--- config.mk ---
export PLATFORM = asap7
export DESIGN_NAME = sr04_echo_emulator_flat
export DESIGN_NICKNAME = d
export VERILOG_FILES = /design/src/rtl/sr04_pkg.sv /design/src/rtl/sr04_echo_emulator_if.sv /design/src/rtl/sr04_echo_emulator_us_tick_gen.sv /design/src/rtl/sr04_echo_emulator.sv /design/src/flat_wrapper.sv
export SDC_FILE = /design/constraint.sdc
export NUM_CORES = 1
export LEC_CHECK = 0
export BUFFER_PORTS_ARGS = -buffer_cell BUFx4_ASAP7_75t_R
export CORE_MARGIN = 1
export CORE_UTILIZATION = 55
export CORNER = BC
export CTS_BUF_LIST = BUFx16f_ASAP7_75t_R
export CTS_CLUSTER_DIAMETER = 20
export DETAILED_ROUTE_END_ITERATION = 16
export GPL_TIMING_DRIVEN = 0
export PLACE_DENSITY_LB_ADDON = 0.3
export SYNTH_ARGS = -nofsm -noshare
export SYNTH_HDL_FRONTEND = slang
export SYNTH_HIERARCHICAL = 1
export SYNTH_MINIMUM_KEEP_SIZE = 0
export SYNTH_SLANG_ARGS = --single-unit
--- constraint.sdc ---
# times in ps, capacitances in fF
create_clock -name clk -period 570 [get_ports clk]
set_clock_uncertainty 20 [all_clocks]
set_input_delay 85.5 -clock clk [delete_from_list [all_inputs] [get_ports clk]]
set_output_delay 85.5 -clock clk [all_outputs]
set_load 3 [all_outputs]
--- src/rtl/sr04_pkg.sv ---
`default_nettype none
// +----------------------------------------------------------------------+
// | Module  : sr04_pkg                                                   |
// | Brief   : Shared HC-SR04 state encoding and cm/us scaling constants. |
// | Rev     : 1.0  initial release                                       |
// +----------------------------------------------------------------------+
package sr04_pkg;

    typedef enum logic [2:0] {
        ST_IDLE    = 3'd0,
        ST_TRIG_HI = 3'd1,
        ST_BURST   = 3'd2,
        ST_ECHO    = 3'd3,
        ST_HOLDOFF = 3'd4
    } state_t;

    localparam int c_CLK_FREQ   = 100_000_000;
    localparam int c_US_PER_CM  = 58;
    localparam int c_MIN_CM     = 2;
    localparam int c_MAX_CM     = 400;
    localparam int c_TIMEOUT_US = 38000;

    function automatic int ticks_per_us(input int clk_freq);
        return clk_freq / 1_000_000;
    endfunction

    // Echo width in whole us; the clamped product always fits 16 bits.
    function automatic logic [15:0] echo_width_us(
        input logic [8:0] dist_cm,
        input logic       obj_present,
        input int         min_cm,
        input int         max_cm,
        input int         us_per_cm,
        input int         timeout_us
    );
        int d;
        d = int'({23'd0, dist_cm});
        if (d < min_cm) d = min_cm;
        if (d > max_cm) d = max_cm;
        return obj_present ? 16'(d * us_per_cm) : 16'(timeout_us);
    endfunction

endpackage
`default_nettype wire

--- src/rtl/sr04_echo_emulator_if.sv ---
`default_nettype none
// +----------------------------------------------------------------------+
// | Module  : sr04_echo_emulator_if                                      |
// | Brief   : trig/echo link between an SR04 controller and the sensor.  |
// | Rev     : 1.0  initial release                                       |
// +----------------------------------------------------------------------+
interface sr04_echo_emulator_if;
    logic       trig;
    logic [8:0] dist_cm;
    logic       obj_present;
    logic       echo;
    logic       busy;
    logic       trig_err;

    modport master (
        output trig, dist_cm, obj_present,
        input  echo, busy, trig_err
    );

    modport slave (
        input  trig, dist_cm, obj_present,
        output echo, busy, trig_err
    );
endinterface
`default_nettype wire

--- src/rtl/sr04_echo_emulator_us_tick_gen.sv ---
`default_nettype none
// +----------------------------------------------------------------------+
// | Module  : us_tick_gen                                                |
// | Brief   : One-cycle pulse every TICKS_PER_US clocks, restart on clr. |
// | Rev     : 1.0  initial release                                       |
// +----------------------------------------------------------------------+
module us_tick_gen #(
    parameter int TICKS_PER_US = 100
) (
    input  logic clk,
    input  logic rst,
    input  logic clr,
    output logic tick
);
    localparam int             c_CW   = (TICKS_PER_US > 1) ? $clog2(TICKS_PER_US) : 1;
    localparam logic [c_CW-1:0] c_LAST = c_CW'(TICKS_PER_US - 1);

    logic [c_CW-1:0] r_cnt;

    assign tick = (r_cnt == c_LAST);

    always_ff @(posedge clk) begin
        if (rst || clr) begin
            r_cnt <= '0;
        end else if (tick) begin
            r_cnt <= '0;
        end else begin
            r_cnt <= r_cnt + 1'b1;
        end
    end
endmodule
`default_nettype wire

--- src/rtl/sr04_echo_emulator.sv ---
`default_nettype none
// +----------------------------------------------------------------------+
// | Module  : sr04_echo_emulator                                         |
// | Brief   : HC-SR04 device-side responder: trig in, scaled echo out.   |
// | Rev     : 1.0  initial release                                       |
// +----------------------------------------------------------------------+
module sr04_echo_emulator
    import sr04_pkg::*;
#(
    parameter int CLK_FREQ    = c_CLK_FREQ,
    parameter int TRIG_MIN_US = 10,
    parameter int BURST_US    = 200,
    parameter int US_PER_CM   = c_US_PER_CM,
    parameter int MIN_CM      = c_MIN_CM,
    parameter int MAX_CM      = c_MAX_CM,
    parameter int TIMEOUT_US  = c_TIMEOUT_US,
    parameter int HOLDOFF_US  = 10000
) (
    input  logic                 clk,
    input  logic                 rst,
    sr04_echo_emulator_if.slave  bus
);
    localparam int          c_TICKS_PER_US = ticks_per_us(CLK_FREQ);
    localparam logic [15:0] c_TRIG_MIN     = 16'(TRIG_MIN_US);
    localparam logic [15:0] c_BURST_LAST   = 16'(BURST_US - 1);
    localparam logic [15:0] c_HOLDOFF_LAST = 16'(HOLDOFF_US - 1);

    state_t      r_state, w_state_next;
    logic        r_trig_meta, r_trig_s, r_trig_d, r_rise, r_fall;
    logic [15:0] r_us_cnt, w_us_eff, r_width, w_width_last;
    logic        r_echo, r_trig_err;
    logic        w_tick, w_entry, w_latch, w_err;

    // Edges are registered so the FSM acts three clocks after trig is sampled.
    always_ff @(posedge clk) begin
        if (rst) begin
            r_trig_meta <= 1'b0;
            r_trig_s    <= 1'b0;
            r_trig_d    <= 1'b0;
            r_rise      <= 1'b0;
            r_fall      <= 1'b0;
        end else begin
            r_trig_meta <= bus.trig;
            r_trig_s    <= r_trig_meta;
            r_trig_d    <= r_trig_s;
            r_rise      <= r_trig_s & ~r_trig_d;
            r_fall      <= ~r_trig_s & r_trig_d;
        end
    end

    us_tick_gen #(
        .TICKS_PER_US (c_TICKS_PER_US)
    ) u_tick (
        .clk  (clk),
        .rst  (rst),
        .clr  (w_entry),
        .tick (w_tick)
    );

    // Includes the tick arriving this cycle so a trig of exactly N us reads N.
    assign w_us_eff     = (w_tick && (r_us_cnt != 16'hFFFF)) ? r_us_cnt + 16'd1 : r_us_cnt;
    assign w_width_last = r_width - 16'd1;
    assign w_entry      = (w_state_next != r_state);

    always_comb begin
        w_state_next = r_state;
        w_latch      = 1'b0;
        w_err        = 1'b0;
        case (r_state)
            ST_IDLE: begin
                if (r_rise) w_state_next = ST_TRIG_HI;
            end
            ST_TRIG_HI: begin
                if (r_fall) begin
                    if (w_us_eff >= c_TRIG_MIN) begin
                        w_state_next = ST_BURST;
                        w_latch      = 1'b1;
                    end else begin
                        w_state_next = ST_IDLE;
                        w_err        = 1'b1;
                    end
                end
            end
            ST_BURST: begin
                if (w_tick && (r_us_cnt == c_BURST_LAST)) w_state_next = ST_ECHO;
            end
            ST_ECHO: begin
                if (w_tick && (r_us_cnt == w_width_last)) w_state_next = ST_HOLDOFF;
            end
            ST_HOLDOFF: begin
                if (w_tick && (r_us_cnt == c_HOLDOFF_LAST)) w_state_next = ST_IDLE;
            end
            default: w_state_next = ST_IDLE;
        endcase
    end

    always_ff @(posedge clk) begin
        if (rst) begin
            r_state    <= ST_IDLE;
            r_us_cnt   <= 16'd0;
            r_width    <= 16'd0;
            r_echo     <= 1'b0;
            r_trig_err <= 1'b0;
        end else begin
            r_state    <= w_state_next;
            r_us_cnt   <= w_entry ? 16'd0 : w_us_eff;
            r_echo     <= (w_state_next == ST_ECHO);
            r_trig_err <= w_err;
            if (w_latch) begin
                r_width <= echo_width_us(bus.dist_cm, bus.obj_present,
                                         MIN_CM, MAX_CM, US_PER_CM, TIMEOUT_US);
            end
        end
    end

    assign bus.echo     = r_echo;
    assign bus.busy     = (r_state != ST_IDLE);
    assign bus.trig_err = r_trig_err;
endmodule
`default_nettype wire

--- src/flat_wrapper.sv ---
// flat-port wrapper written by rule: the top's interface ports become plain ports
module sr04_echo_emulator_flat import sr04_pkg::*;
#(
    parameter int CLK_FREQ    = c_CLK_FREQ,
    parameter int TRIG_MIN_US = 10,
    parameter int BURST_US    = 200,
    parameter int US_PER_CM   = c_US_PER_CM,
    parameter int MIN_CM      = c_MIN_CM,
    parameter int MAX_CM      = c_MAX_CM,
    parameter int TIMEOUT_US  = c_TIMEOUT_US,
    parameter int HOLDOFF_US  = 10000
)
  (clk, rst, bus_trig, bus_dist_cm, bus_obj_present, bus_echo, bus_busy, bus_trig_err);
  sr04_echo_emulator_if bus_i ();
  input  logic clk;
  input  logic rst;
  input wire logic [$bits(bus_i.trig)-1:0] bus_trig;
  input wire logic [$bits(bus_i.dist_cm)-1:0] bus_dist_cm;
  input wire logic [$bits(bus_i.obj_present)-1:0] bus_obj_present;
  output wire logic [$bits(bus_i.echo)-1:0] bus_echo;
  output wire logic [$bits(bus_i.busy)-1:0] bus_busy;
  output wire logic [$bits(bus_i.trig_err)-1:0] bus_trig_err;
  assign bus_i.trig = bus_trig;
  assign bus_i.dist_cm = bus_dist_cm;
  assign bus_i.obj_present = bus_obj_present;
  assign bus_echo = bus_i.echo;
  assign bus_busy = bus_i.busy;
  assign bus_trig_err = bus_i.trig_err;
  sr04_echo_emulator #(.CLK_FREQ(CLK_FREQ), .TRIG_MIN_US(TRIG_MIN_US), .BURST_US(BURST_US), .US_PER_CM(US_PER_CM), .MIN_CM(MIN_CM), .MAX_CM(MAX_CM), .TIMEOUT_US(TIMEOUT_US), .HOLDOFF_US(HOLDOFF_US)) u_core (.clk(clk), .rst(rst), .bus(bus_i));
endmodule
==> results.ini, run 1 <==
[global_routing]
grt_pass1_wl_um=1780
grt_pass1_vias=4061
grt_max_degree=15
grt-ovfl-total=0
groute.usage.overall=0.0819

[synthesis]
yosysUniqueCellTypes=43
synth_cells=507
synth_area_leader_cell=DFFHQNx1
syn_nets=530
synth.cell_area_um2=61.2
synth_top_cell_area_share=0.229
yosys_most_used_dff=DFFHQNx1
async_flop_share=0
ys_seq_area_frac=0.229
yosys-top-cells-area=DFFHQNx1 (23%), XNOR2x2 (8.4%), NAND2x1 (4.6%), OR3x1 (4.6%), INVx1 (4.5%)
ys_seq_elements=48
syn_avg_cell_area_um2=0.121
ys_warn_count=34

[drt]
dr.pass1.iters=4
drt_iter0_drc=92
vias_per_cell=7.17
drc=0
drt_wl_total_um=1070
drt-wirelength-per-cell_um=1.75
ant_nets=0
vias=4372

[die]
die_w_um=12.5
io_pins=16
die_height_um=12.5
rows=38
core_area_um2=107
dieArea_um2=157
start_util=0.569

[worst_hold_path]
hold_depth=1
holdPathEnd=u_core/r_trig_s
min_from=u_core/r_trig_meta
hold_path_class=reg2reg

[final_layout]
final_util=0.627
fin_nets=557
seq_area_um2=14.0
drive_gt1_frac=0.384
area_growth_pct=10.1
multiInputGateArea_um2=42.5
fill_cells=547
stdcell_area_um2=67.4
insertedDiodeCount=0

[worst_setup_path]
path_class=in2reg
cpMostUsedCell=MAJx2
cp_max_fo=6
cpPeakStageDelay_ps=59
slowest_stage=FAx1
reg2reg_slack_ps=167
critPathRequiredTime_ps=578
path_buf_inv=4
cp_top_family=adder cells
crit_chain=BUFx4 -> OR5x1 -> OR3x1 -> OAI21x1 -> OA211x2 -> AO21x1 -> FAx1 -> INVx1 -> FAx1 -> BUFx3 -> FAx1 -> INVx1 -> MAJx2 -> MAJx2 -> MAJx2 -> MAJx2 -> OR3x1 -> OA211x2 -> AO33x2
reg2reg_from=u_core/u_tick/r_cnt[0]
reg2regPathDepth=13
startpoint_type=input port
r2r-end=u_core/u_tick/r_cnt[6]
worst_setup_path_end_kind=register
cp-startpoint=bus_dist_cm[1]
worstPathArrival_ps=558

[status]
status=finished, final reports clean

[timing]
relSlewSlack=0.659
max_freq_mhz=1820
final_hold_viol_count=0
fin_crit_ps=550
worst_pin_slew_ps=109
period_share=0.965
rsz0062_at_grt=false
setup_viol=0
finalMaxSlewViolations=0

[placed_design]
placed_area_um2=64.9
dp_hpwl_um=855
port_buffers=12
gp_congestion=0.569

[cts]
path_clk_slew_ps=9
clk_latency_ps=32
htree_levels=2
clock_sinks=48
root_buffer=BUFx16f
cts_buffer_depth=2
cts_tree=built
numCtsBuffers=5

[job]
maxCapViolCount=0

[power]
vdd_drop_max_mv=4.38
power_leakage_uw=0.0481
power_density_nw_per_um2=6240

## flip-flops by register name, indices dropped and copies added, names as in the netlist
signal               flops
u_core/bus.echo          1
u_core/bus.trig_err      1
u_core/r_fall            1
u_core/r_rise            1
u_core/r_state           3
u_core/r_trig_d          1
u_core/r_trig_meta       1
u_core/r_trig_s          1
u_core/r_us_cnt         16
u_core/r_width          15
u_core/u_tick/r_cnt      7
## worst max-delay path by stage
stage	end	cells past startpoint
after floorplan	u_core/r_width[13]	18
after global placement	u_core/r_width[13]	18
after detailed placement	u_core/r_width[13]	18
after CTS	u_core/r_width[13]	19
after global routing	u_core/r_width[13]	21
final	u_core/r_width[13]	19
## power by group
group | switching [uW] | internal (uW)
logic | 71.3 | 86.4
clock network | 49.6 | 81.7
registers | 1.78 | 130
## per-layer routing
| metal | share of wire | wire, um | vias to the layer above | GRT usage |
|---|---|---|---|---|
| M1 | - | - | 1801 | - |
| M2 | 0.37 | 399 | 2395 | 0.175 |
| M3 | 0.56 | 593 | 165 | 0.188 |
| M4 | 0.056 | 60 | 11 | 0.0126 |
| M5 | 0.012 | 13 | 0 | 0.0156 |
| M6 | 0 | 0 | 0 | 0 |
| M7 | 0 | 0 | - | 0 |
## cells in the final DEF (no fill, tap or decap), types with 6 or more instances in the layout
cell,instances
INVx1,63
DFFHQNx1,48
OR3x1,32
NAND2x1,32
XNOR2x2,32
AO21x1,28
AND2x2,23
AND4x1,23
AND3x1,20
OA211x2,19
OA21x2,19
OR2x2,18
NOR2x1,16
XOR2x2,14
BUFx2,13
BUFx4,12
OR4x1,11
MAJx2,11
BUFx3,10
FAx1,10
OAI21x1,9
AOI21x1,9
OR5x1,6
AND3x2,6
## area by class of cell
| type | count | area share |
|---|---|---|
| multi-input cells | 375 | 0.631 |
| repair buffers | 20 | 0.0294 |
| clock inverters | 2 | 0.00216 |
| clock buffers | 5 | 0.0238 |
| well taps | 76 | 0.0329 |
| inverters | 63 | 0.0409 |
| plain buffers | 21 | 0.0322 |
| flip-flops and latches | 48 | 0.208 |
## per-stage QoR
stage	instances	power [uW]	setup TNS, ps	hold slack [ps]	worst slack (ps)
floorplan	507	272	-7.50	12.8	-7.50
global placement	595	283	-69.5	13.1	-41.6
detailed placement	595	285	-78.0	13.3	-45.6
CTS	605	417	0	12.3	2.70
global route	610	431	0	13.4	8.84
finish	610	420	0	12.7	19.7
## kinds of logic after synthesis
| logic type | share of synthesized area |
|---|---|
| AO/OA/AOI/OAI | 0.196 |
| AND/OR/NAND/NOR | 0.316 |
| adder cells (fa/ha/maj) | 0.0570 |
| buffers and inverters | 0.0765 |
| XOR/XNOR | 0.126 |
| flip-flops | 0.229 |
## timing repair
item	CTS	global route
setup buffers	3	5
pin swaps	2	3
endpoints found under the setup margin	1	1
gates cloned	0	0
gates resized for setup	0	0
hold endpoints to repair	0	0
hold buffers	0	0
## Yosys cell counts, types with 10 or more instances
library cell and number:
AND3x1 20, AO21x1 28, BUFx2 14, XOR2x2 14, INVx1 63, AND2x2 23, OR4x1 11, AND4x1 23
DFFHQNx1 48, OA211x2 19, XNOR2x2 32, OR3x1 32, FAx1 10, OA21x2 19, NOR2x1 16, NAND2x1 32
MAJx2 11, OR2x2 18
Power figures use the tool's default switching activity.
==> run 2: changes to the inputs <==
- ABC_AREA: default -> 1
==> run 2 against run 1 <==
Critical path depth increased by 3. Die area is 5.8% higher. Total power shrank 3.0%. Via count down 7.5%. Fmax is 1.2% higher. Core utilization decreased by 2.5 points. Combinational power fell by 11%. Sequential cell count stayed put. Global-route usage down 0.58 points. Synthesized cell count increased by 7.7%. Wire length shrank 8.7%. Critical path type unchanged.
==> results.ini, run 2 <==
[status]
status=finished, final reports clean  ; unchanged

[worst_setup_path]
reg2regPathDepth=22  ; was 13
cp_max_fo=9  ; was 6
critPathRequiredTime_ps=570  ; was 578 ps
cp-startpoint=bus_dist_cm[7]  ; was bus_dist_cm[1]
worstPathArrival_ps=544  ; was 558 ps
worst_setup_path_end_kind=register  ; unchanged
path_class=in2reg  ; unchanged
startpoint_type=input port  ; unchanged
reg2reg_from=u_core/u_tick/r_cnt[0]  ; unchanged

[cts]
cts_buffer_depth=2  ; unchanged
clock_sinks=48  ; unchanged
path_clk_slew_ps=10  ; was 9 ps
htree_levels=2  ; unchanged
hold_buffers=0  ; unchanged
ctsResizeCount=0  ; unchanged
clk_latency_ps=33  ; was 32 ps
cts_tree=built  ; unchanged
root_buffer=BUFx16f  ; unchanged
numCtsBuffers=5  ; unchanged
cts_setup_buffers=0  ; was 3

[final_layout]
top_register=u_core/r_us_cnt  ; unchanged
most-common-layout-cells=INVx1 (82), NOR2x1 (63), NAND2x1 (50)  ; was INVx1 (63), DFFHQNx1 (48), OR3x1 (32), NAND2x1 (32), XNOR2x2 (32)
fin_nets=586  ; was 557
drive_gt1_frac=0.282  ; was 0.384
area_growth_pct=7.94  ; was 10.1%
stdcell_area_um2=70.6  ; was 67.4 um^2
final_common_cell=INVx1  ; unchanged
top_regs=u_core/r_us_cnt: 16 flops, u_core/r_width: 15 flops, u_core/u_tick/r_cnt: 7 flops  ; unchanged
fill_cells=641  ; was 547
largest_register_ffs=16  ; unchanged
insertedDiodeCount=0  ; unchanged
final_util=0.602  ; was 0.627

[job]
maxCapViolCount=0  ; unchanged

[synthesis]
synth.cell_area_um2=65.4  ; was 61.2 um^2
ys_seq_elements=48  ; unchanged
synth_top_cell_area_share=0.214  ; was 0.229
yosys-top-cells-area=DFFHQNx1 (21%), XOR2x2 (9.8%), NOR2x1 (8.4%), NAND2x1 (6.7%), OAI21x1 (6.1%)  ; was DFFHQNx1 (23%), XNOR2x2 (8.4%), NAND2x1 (4.6%), OR3x1 (4.6%), INVx1 (4.5%)
synth_cells=546  ; was 507
ys_warn_count=34  ; unchanged
syn_avg_cell_area_um2=0.120  ; was 0.121 um^2
async_flop_share=0  ; unchanged
yosys-top-cells-count=INVx1 (82), NOR2x1 (63), NAND2x1 (50)  ; was INVx1 (63), DFFHQNx1 (48), NAND2x1 (32), OR3x1 (32), XNOR2x2 (32)
synth.most_common_cell=INVx1  ; unchanged
yosysUniqueCellTypes=41  ; was 43
yosys_most_used_dff=DFFHQNx1  ; unchanged
ys_seq_area_frac=0.214  ; was 0.229
syn_nets=569  ; was 530
synth_area_leader_cell=DFFHQNx1  ; unchanged

[worst_hold_path]
min_from=u_core/r_trig_meta  ; unchanged
hold_path_class=reg2reg  ; unchanged
hold_depth=1  ; unchanged

[timing]
relSlewSlack=0.752  ; was 0.659
setup_viol=0  ; unchanged
layout_setup_ws_ps=26.3  ; was 19.7 ps
whs_ps=13.7  ; was 12.7 ps
period_share=0.954  ; was 0.965
max_freq_mhz=1840  ; was 1820 MHz
tns_ps=0  ; unchanged
final_hold_viol_count=0  ; unchanged
finalMaxSlewViolations=0  ; unchanged
worst_pin_slew_ps=79.2  ; was 109 ps
fin_crit_ps=544  ; was 550 ps
rsz0062_at_grt=false  ; unchanged

[die]
rows=40  ; was 38
die_height_um=12.9  ; was 12.5 um
start_util=0.558  ; was 0.569
io_pins=16  ; unchanged
core_area_um2=117  ; was 107 um^2
dieArea_um2=166  ; was 157 um^2
die_w_um=12.9  ; was 12.5 um

[power]
power_density_nw_per_um2=5780  ; was 6240 nW/um^2
vdd_drop_max_mv=4.85  ; was 4.38 mV
combPwrFrac=0.347  ; was 0.375
p_int_uw=279  ; was 298 uW
pwr-share-clk=0.332  ; was 0.312
switching_share=0.315  ; was 0.292
p_sw_uw=128  ; was 123 uW
p_seq_frac=0.322  ; was 0.312
power_leakage_uw=0.0471  ; was 0.0481 uW

[drt]
vias=4044  ; was 4372
drt_iter0_drc=48  ; was 92
ant_nets=0  ; unchanged
drt-wirelength-per-cell_um=1.51  ; was 1.75 um
drc=0  ; unchanged
vias_per_cell=6.28  ; was 7.17
wl_m3_um=565  ; was 593 um
wl_m2_um=360  ; was 399 um
dr.pass1.iters=3  ; was 4
wl_m4_um=33  ; was 60 um
drt_wl_total_um=972  ; was 1070 um

[global_routing]
grt_pass1_wl_um=1700  ; was 1780 um
grt_max_degree=16  ; was 15
grt-ovfl-total=0  ; unchanged
groute.usage.overall=0.0761  ; was 0.0819
grt_pass1_vias=4137  ; was 4061

[placed_design]
placed_area_um2=68.7  ; was 64.9 um^2
dp_hpwl_um=827  ; was 855 um
gp_congestion=0.538  ; was 0.569
port_buffers=10  ; was 12
place_ws_ps=-9.43  ; was -45.6 ps

run 2: changes by cell type after synthesis, moves of 10 or more:
| cell | previous run | this run |
|---|---|---|
| OR3x1 | 32 | 1 |
| NOR3x1 | 2 | 23 |
| OA211x2 | 19 | 2 |
| INVx1 | 63 | 82 |
| XNOR2x2 | 32 | 9 |
| AND4x1 | 23 | 4 |
| NAND3x1 | 1 | 13 |
| OR4x1 | 11 | 1 |
| OR2x2 | 18 | 3 |
| XOR2x2 | 14 | 40 |
| AOI21x1 | 9 | 33 |
| NAND2x1 | 32 | 50 |
| OAI21x1 | 9 | 34 |
| NOR2x1 | 16 | 63 |
run 2: final timing paths:
check / to / slack, ps
worst min register to register: u_core/r_trig_s / 14
worst min-delay path: u_core/r_trig_s / 14
worst max-delay path: u_core/r_width[13] / 26
worst max register to register: u_core/u_tick/r_cnt[5] / 161
run 2: through the flow:
step | std cells | total power [uW]
finish | 644 | 408
global route | 644 | 419
CTS | 644 | 410
detailed placement | 636 | 277
global placement | 636 | 275
floorplan | 546 | 266
run 2: worst max-delay path, cell delays in order:
cell and delay [ps]:
BUFx2 21, NOR2x1 21, NAND3x1 18, OAI21x1 13, OAI21x1 30, AO21x2 26
NAND2x1 18, AND2x2 22, AO21x1 21, FAx1 31, INVx1 15, FAx1 64
FAx1 32, AO221x1 32, AO21x1 18, INVx1 10, AOI21x1 12, OAI21x1 14
INVx1 9, NAND2x1 9, NAND2x1 8, AOI21x1 9
run 2: cells by family (layout without fill, tap and decap cells):
family / Yosys count / after routing / synth area share
simple gates: 223 / 223 / 0.360
compound gates: 108 / 108 / 0.182
flops: 48 / 48 / 0.214
fa+ha+maj: 12 / 12 / 0.0352
buf+inv: 105 / 123 / 0.0856
xor+xnor: 50 / 50 / 0.123
run 2: power groups by stage:
stage | clock network [uW] | registers, uW | logic, uW
5_1_grt | 140 | 131 | 148
4_1_cts | 136 | 131 | 142
3_3_place_gp | 0 | 135 | 141
6_report | 135 | 131 | 141
3_5_place_dp | 0 | 135 | 142
2_1_floorplan | 0 | 135 | 132
run 2: area by class of cell:
class	instances	area [um^2]	share of cell area
multi-input cells	393	45.8	0.649
flip-flops and latches	48	14.0	0.198
inverters	87	3.97	0.0562
well taps	80	2.33	0.0331
plain buffers	18	1.63	0.0231
clock buffers	5	1.60	0.0227
repair buffers	10	1.02	0.0145
clock inverters	3	0.233	0.00331
run 2: routing by layer:
| layer | vias to the layer above | global-route usage | part of all wire |
|---|---|---|---|
| M5 | 0 | 0.0149 | 0.012 |
| M3 | 64 | 0.188 | 0.58 |
| M4 | 10 | 0.0152 | 0.034 |
| M1 | 1742 | - | - |
| M2 | 2228 | 0.145 | 0.37 |
| M6 | 0 | 0 | 0 |
| M7 | - | 0 | 0 |
==> run 3: changes to the inputs <==
- HOLD_SLACK_MARGIN: default -> 2.0
- RECOVER_POWER: default -> 100
==> run 3 against run 2 <==
Via count stayed put. Clock power is essentially flat. Combinational power barely moved. Sequential cell count is the same. Cell count unchanged. Register-to-register slack got worse by 34 ps. Wire length unchanged. Critical path depth unchanged. Design area fell by 0.58%. Core utilization fell by 0.35 points. Sequential share of layout area up 0.12 points.
==> results.ini, run 3 (synthesis gave the netlist of run 2 again) <==
[cts]
ctsResizeCount=0  ; unchanged
htree_levels=2  ; unchanged
numCtsBuffers=5  ; unchanged
cts_tree=built  ; unchanged
hold_buffers=0  ; unchanged
cts_buffer_depth=2  ; unchanged
clk_latency_ps=33  ; about the same
cts_setup_buffers=0  ; unchanged
root_buffer=BUFx16f  ; unchanged
path_clk_slew_ps=10  ; about the same
clock_sinks=48  ; unchanged

[drt]
ant_nets=0  ; unchanged
drt_iter0_drc=45  ; was 48
drt-wirelength-per-cell_um=1.51  ; unchanged
wl_m2_um=359  ; was 360 um
vias=4044  ; unchanged
wl_m3_um=565  ; unchanged
drt_wl_total_um=972  ; unchanged
wl_m4_um=35  ; was 33 um
vias_per_cell=6.28  ; unchanged
dr.pass1.iters=3  ; unchanged
drc=0  ; unchanged

[die]
rows=40  ; unchanged
die_height_um=12.9  ; unchanged
start_util=0.558  ; unchanged
io_pins=16  ; unchanged
core_area_um2=117  ; unchanged
dieArea_um2=166  ; unchanged
die_w_um=12.9  ; unchanged

[final_layout]
most-common-layout-cells=INVx1 (82), NOR2x1 (65), NAND2x1 (53)  ; was INVx1 (82), NOR2x1 (63), NAND2x1 (50)
area_growth_pct=7.31  ; was 7.94%
final_util=0.599  ; was 0.602
stdcell_area_um2=70.2  ; was 70.6 um^2
fin_nets=586  ; unchanged
top_regs=u_core/r_us_cnt: 16 flops, u_core/r_width: 15 flops, u_core/u_tick/r_cnt: 7 flops  ; unchanged
final_common_cell=INVx1  ; unchanged
largest_register_ffs=16  ; unchanged
top_register=u_core/r_us_cnt  ; unchanged
drive_gt1_frac=0.273  ; was 0.282
insertedDiodeCount=0  ; unchanged

[global_routing]
grt_pass1_vias=4137  ; unchanged
grt_max_degree=16  ; unchanged
grt_pass1_wl_um=1700  ; unchanged
groute.usage.overall=0.0761  ; unchanged
grt-ovfl-total=0  ; unchanged

[timing]
tns_ps=0  ; unchanged
worst_pin_slew_ps=84.3  ; was 79.2 ps
fin_crit_ps=543  ; was 544 ps
final_hold_viol_count=0  ; unchanged
setup_viol=0  ; unchanged
relSlewSlack=0.737  ; was 0.752
finalMaxSlewViolations=0  ; unchanged
max_freq_mhz=1840  ; about the same
period_share=0.953  ; was 0.954
rsz0062_at_grt=false  ; unchanged

[worst_setup_path]
slowest_stage=FAx1  ; unchanged
crit_chain=BUFx2 -> NOR2x1 -> NAND3x1 -> OAI21x1 -> OAI21x1 -> AO21x2 -> NAND2x1 -> AND2x2 -> AO21x1 -> FAx1 -> INVx1 -> FAx1 -> FAx1 -> AO221x1 -> AO21x1 -> INVx1 -> AOI21x1 -> OAI21x1 -> INVx1 -> NAND2x1 -> NAND2x1 -> AOI21x1  ; unchanged
startpoint_type=input port  ; unchanged
cpPeakStageDelay_ps=64  ; about the same
cp_top_family=compound AO/OA/AOI/OAI gates  ; unchanged
path_buf_inv=4  ; unchanged
path_class=in2reg  ; unchanged
critPathRequiredTime_ps=570  ; about the same
worstPathArrival_ps=543  ; was 544 ps
cp_max_fo=9  ; unchanged
worst_setup_path_end_kind=register  ; unchanged
reg2reg_slack_ps=127  ; was 161 ps

[power]
power_density_nw_per_um2=5800  ; was 5780 nW/um^2
power_leakage_uw=0.0466  ; was 0.0471 uW
p_int_uw=279  ; about the same
vdd_drop_max_mv=4.84  ; was 4.85 mV
p_seq_frac=0.322  ; about the same
p_sw_uw=128  ; about the same
pwr-share-clk=0.332  ; about the same
switching_share=0.314  ; was 0.315
combPwrFrac=0.346  ; was 0.347

[placed_design]
dp_hpwl_um=827  ; unchanged
gp_congestion=0.538  ; unchanged
port_buffers=10  ; unchanged
placed_area_um2=68.7  ; unchanged

[job]
maxCapViolCount=0  ; unchanged

[status]
status=finished, final reports clean  ; unchanged

[worst_hold_path]
hold_path_class=reg2reg  ; unchanged

==> run 3: cell count changes in the layout (fill, tap and decap cells not counted) <==
cell | before | now
NAND2x2 | 5 | 2
NOR2x1 | 63 | 65
NAND2x1 | 50 | 53
BUFx2 | 10 | 12
BUFx6f | 2 | 1
BUFx4f | 3 | 2
NOR2x2 | 6 | 4
==> run 3: power by group through the flow <==
stage	combinational (uW)	sequential, uW	clock [uW]
after global routing	148	131	140
after floorplan	132	135	0
after detailed placement	142	135	0
final	141	131	135
after CTS	142	131	136
after global placement	141	135	0
==> run 3: worst paths after layout <==
check / start / endpoint / depth (start not counted)
worst min-delay path: u_core/r_trig_meta / u_core/r_trig_s / 1
worst max register to register: u_core/u_tick/r_cnt[0] / u_core/u_tick/r_cnt[5] / 22
worst max-delay path: bus_dist_cm[7] / u_core/r_width[13] / 22
worst min register to register: u_core/r_trig_meta / u_core/r_trig_s / 1
==> run 3: final cells by class <==
cell class | count | area, um^2
multi-input cells | 393 | 45.5
flip-flops and latches | 48 | 14.0
plain buffers | 18 | 1.52
clock inverters | 3 | 0.233
repair buffers | 10 | 1.02
clock buffers | 5 | 1.60
well taps | 80 | 2.33
inverters | 87 | 3.97
fillers | 646 | 47.1
==> run 3: metrics by stage <==
| step | instances | hold slack [ps] | power (uW) | setup slack [ps] |
|---|---|---|---|---|
| final | 644 | 13.7 | 407 | 26.7 |
| after global routing | 644 | 14.5 | 418 | 9.59 |
| after CTS | 644 | 14.0 | 410 | 26.9 |
| after detailed placement | 636 | 13.6 | 277 | -9.43 |
| after global placement | 636 | 13.3 | 275 | -1.85 |
| after floorplan | 546 | 12.8 | 266 | 26.5 |
==> run 3: routing by layer <==
metal	global-route usage	part of all wire
M2	0.145	0.37
M6	0	0
M5	0.0149	0.012
M7	0	0
M3	0.188	0.58
M4	0.0152	0.036
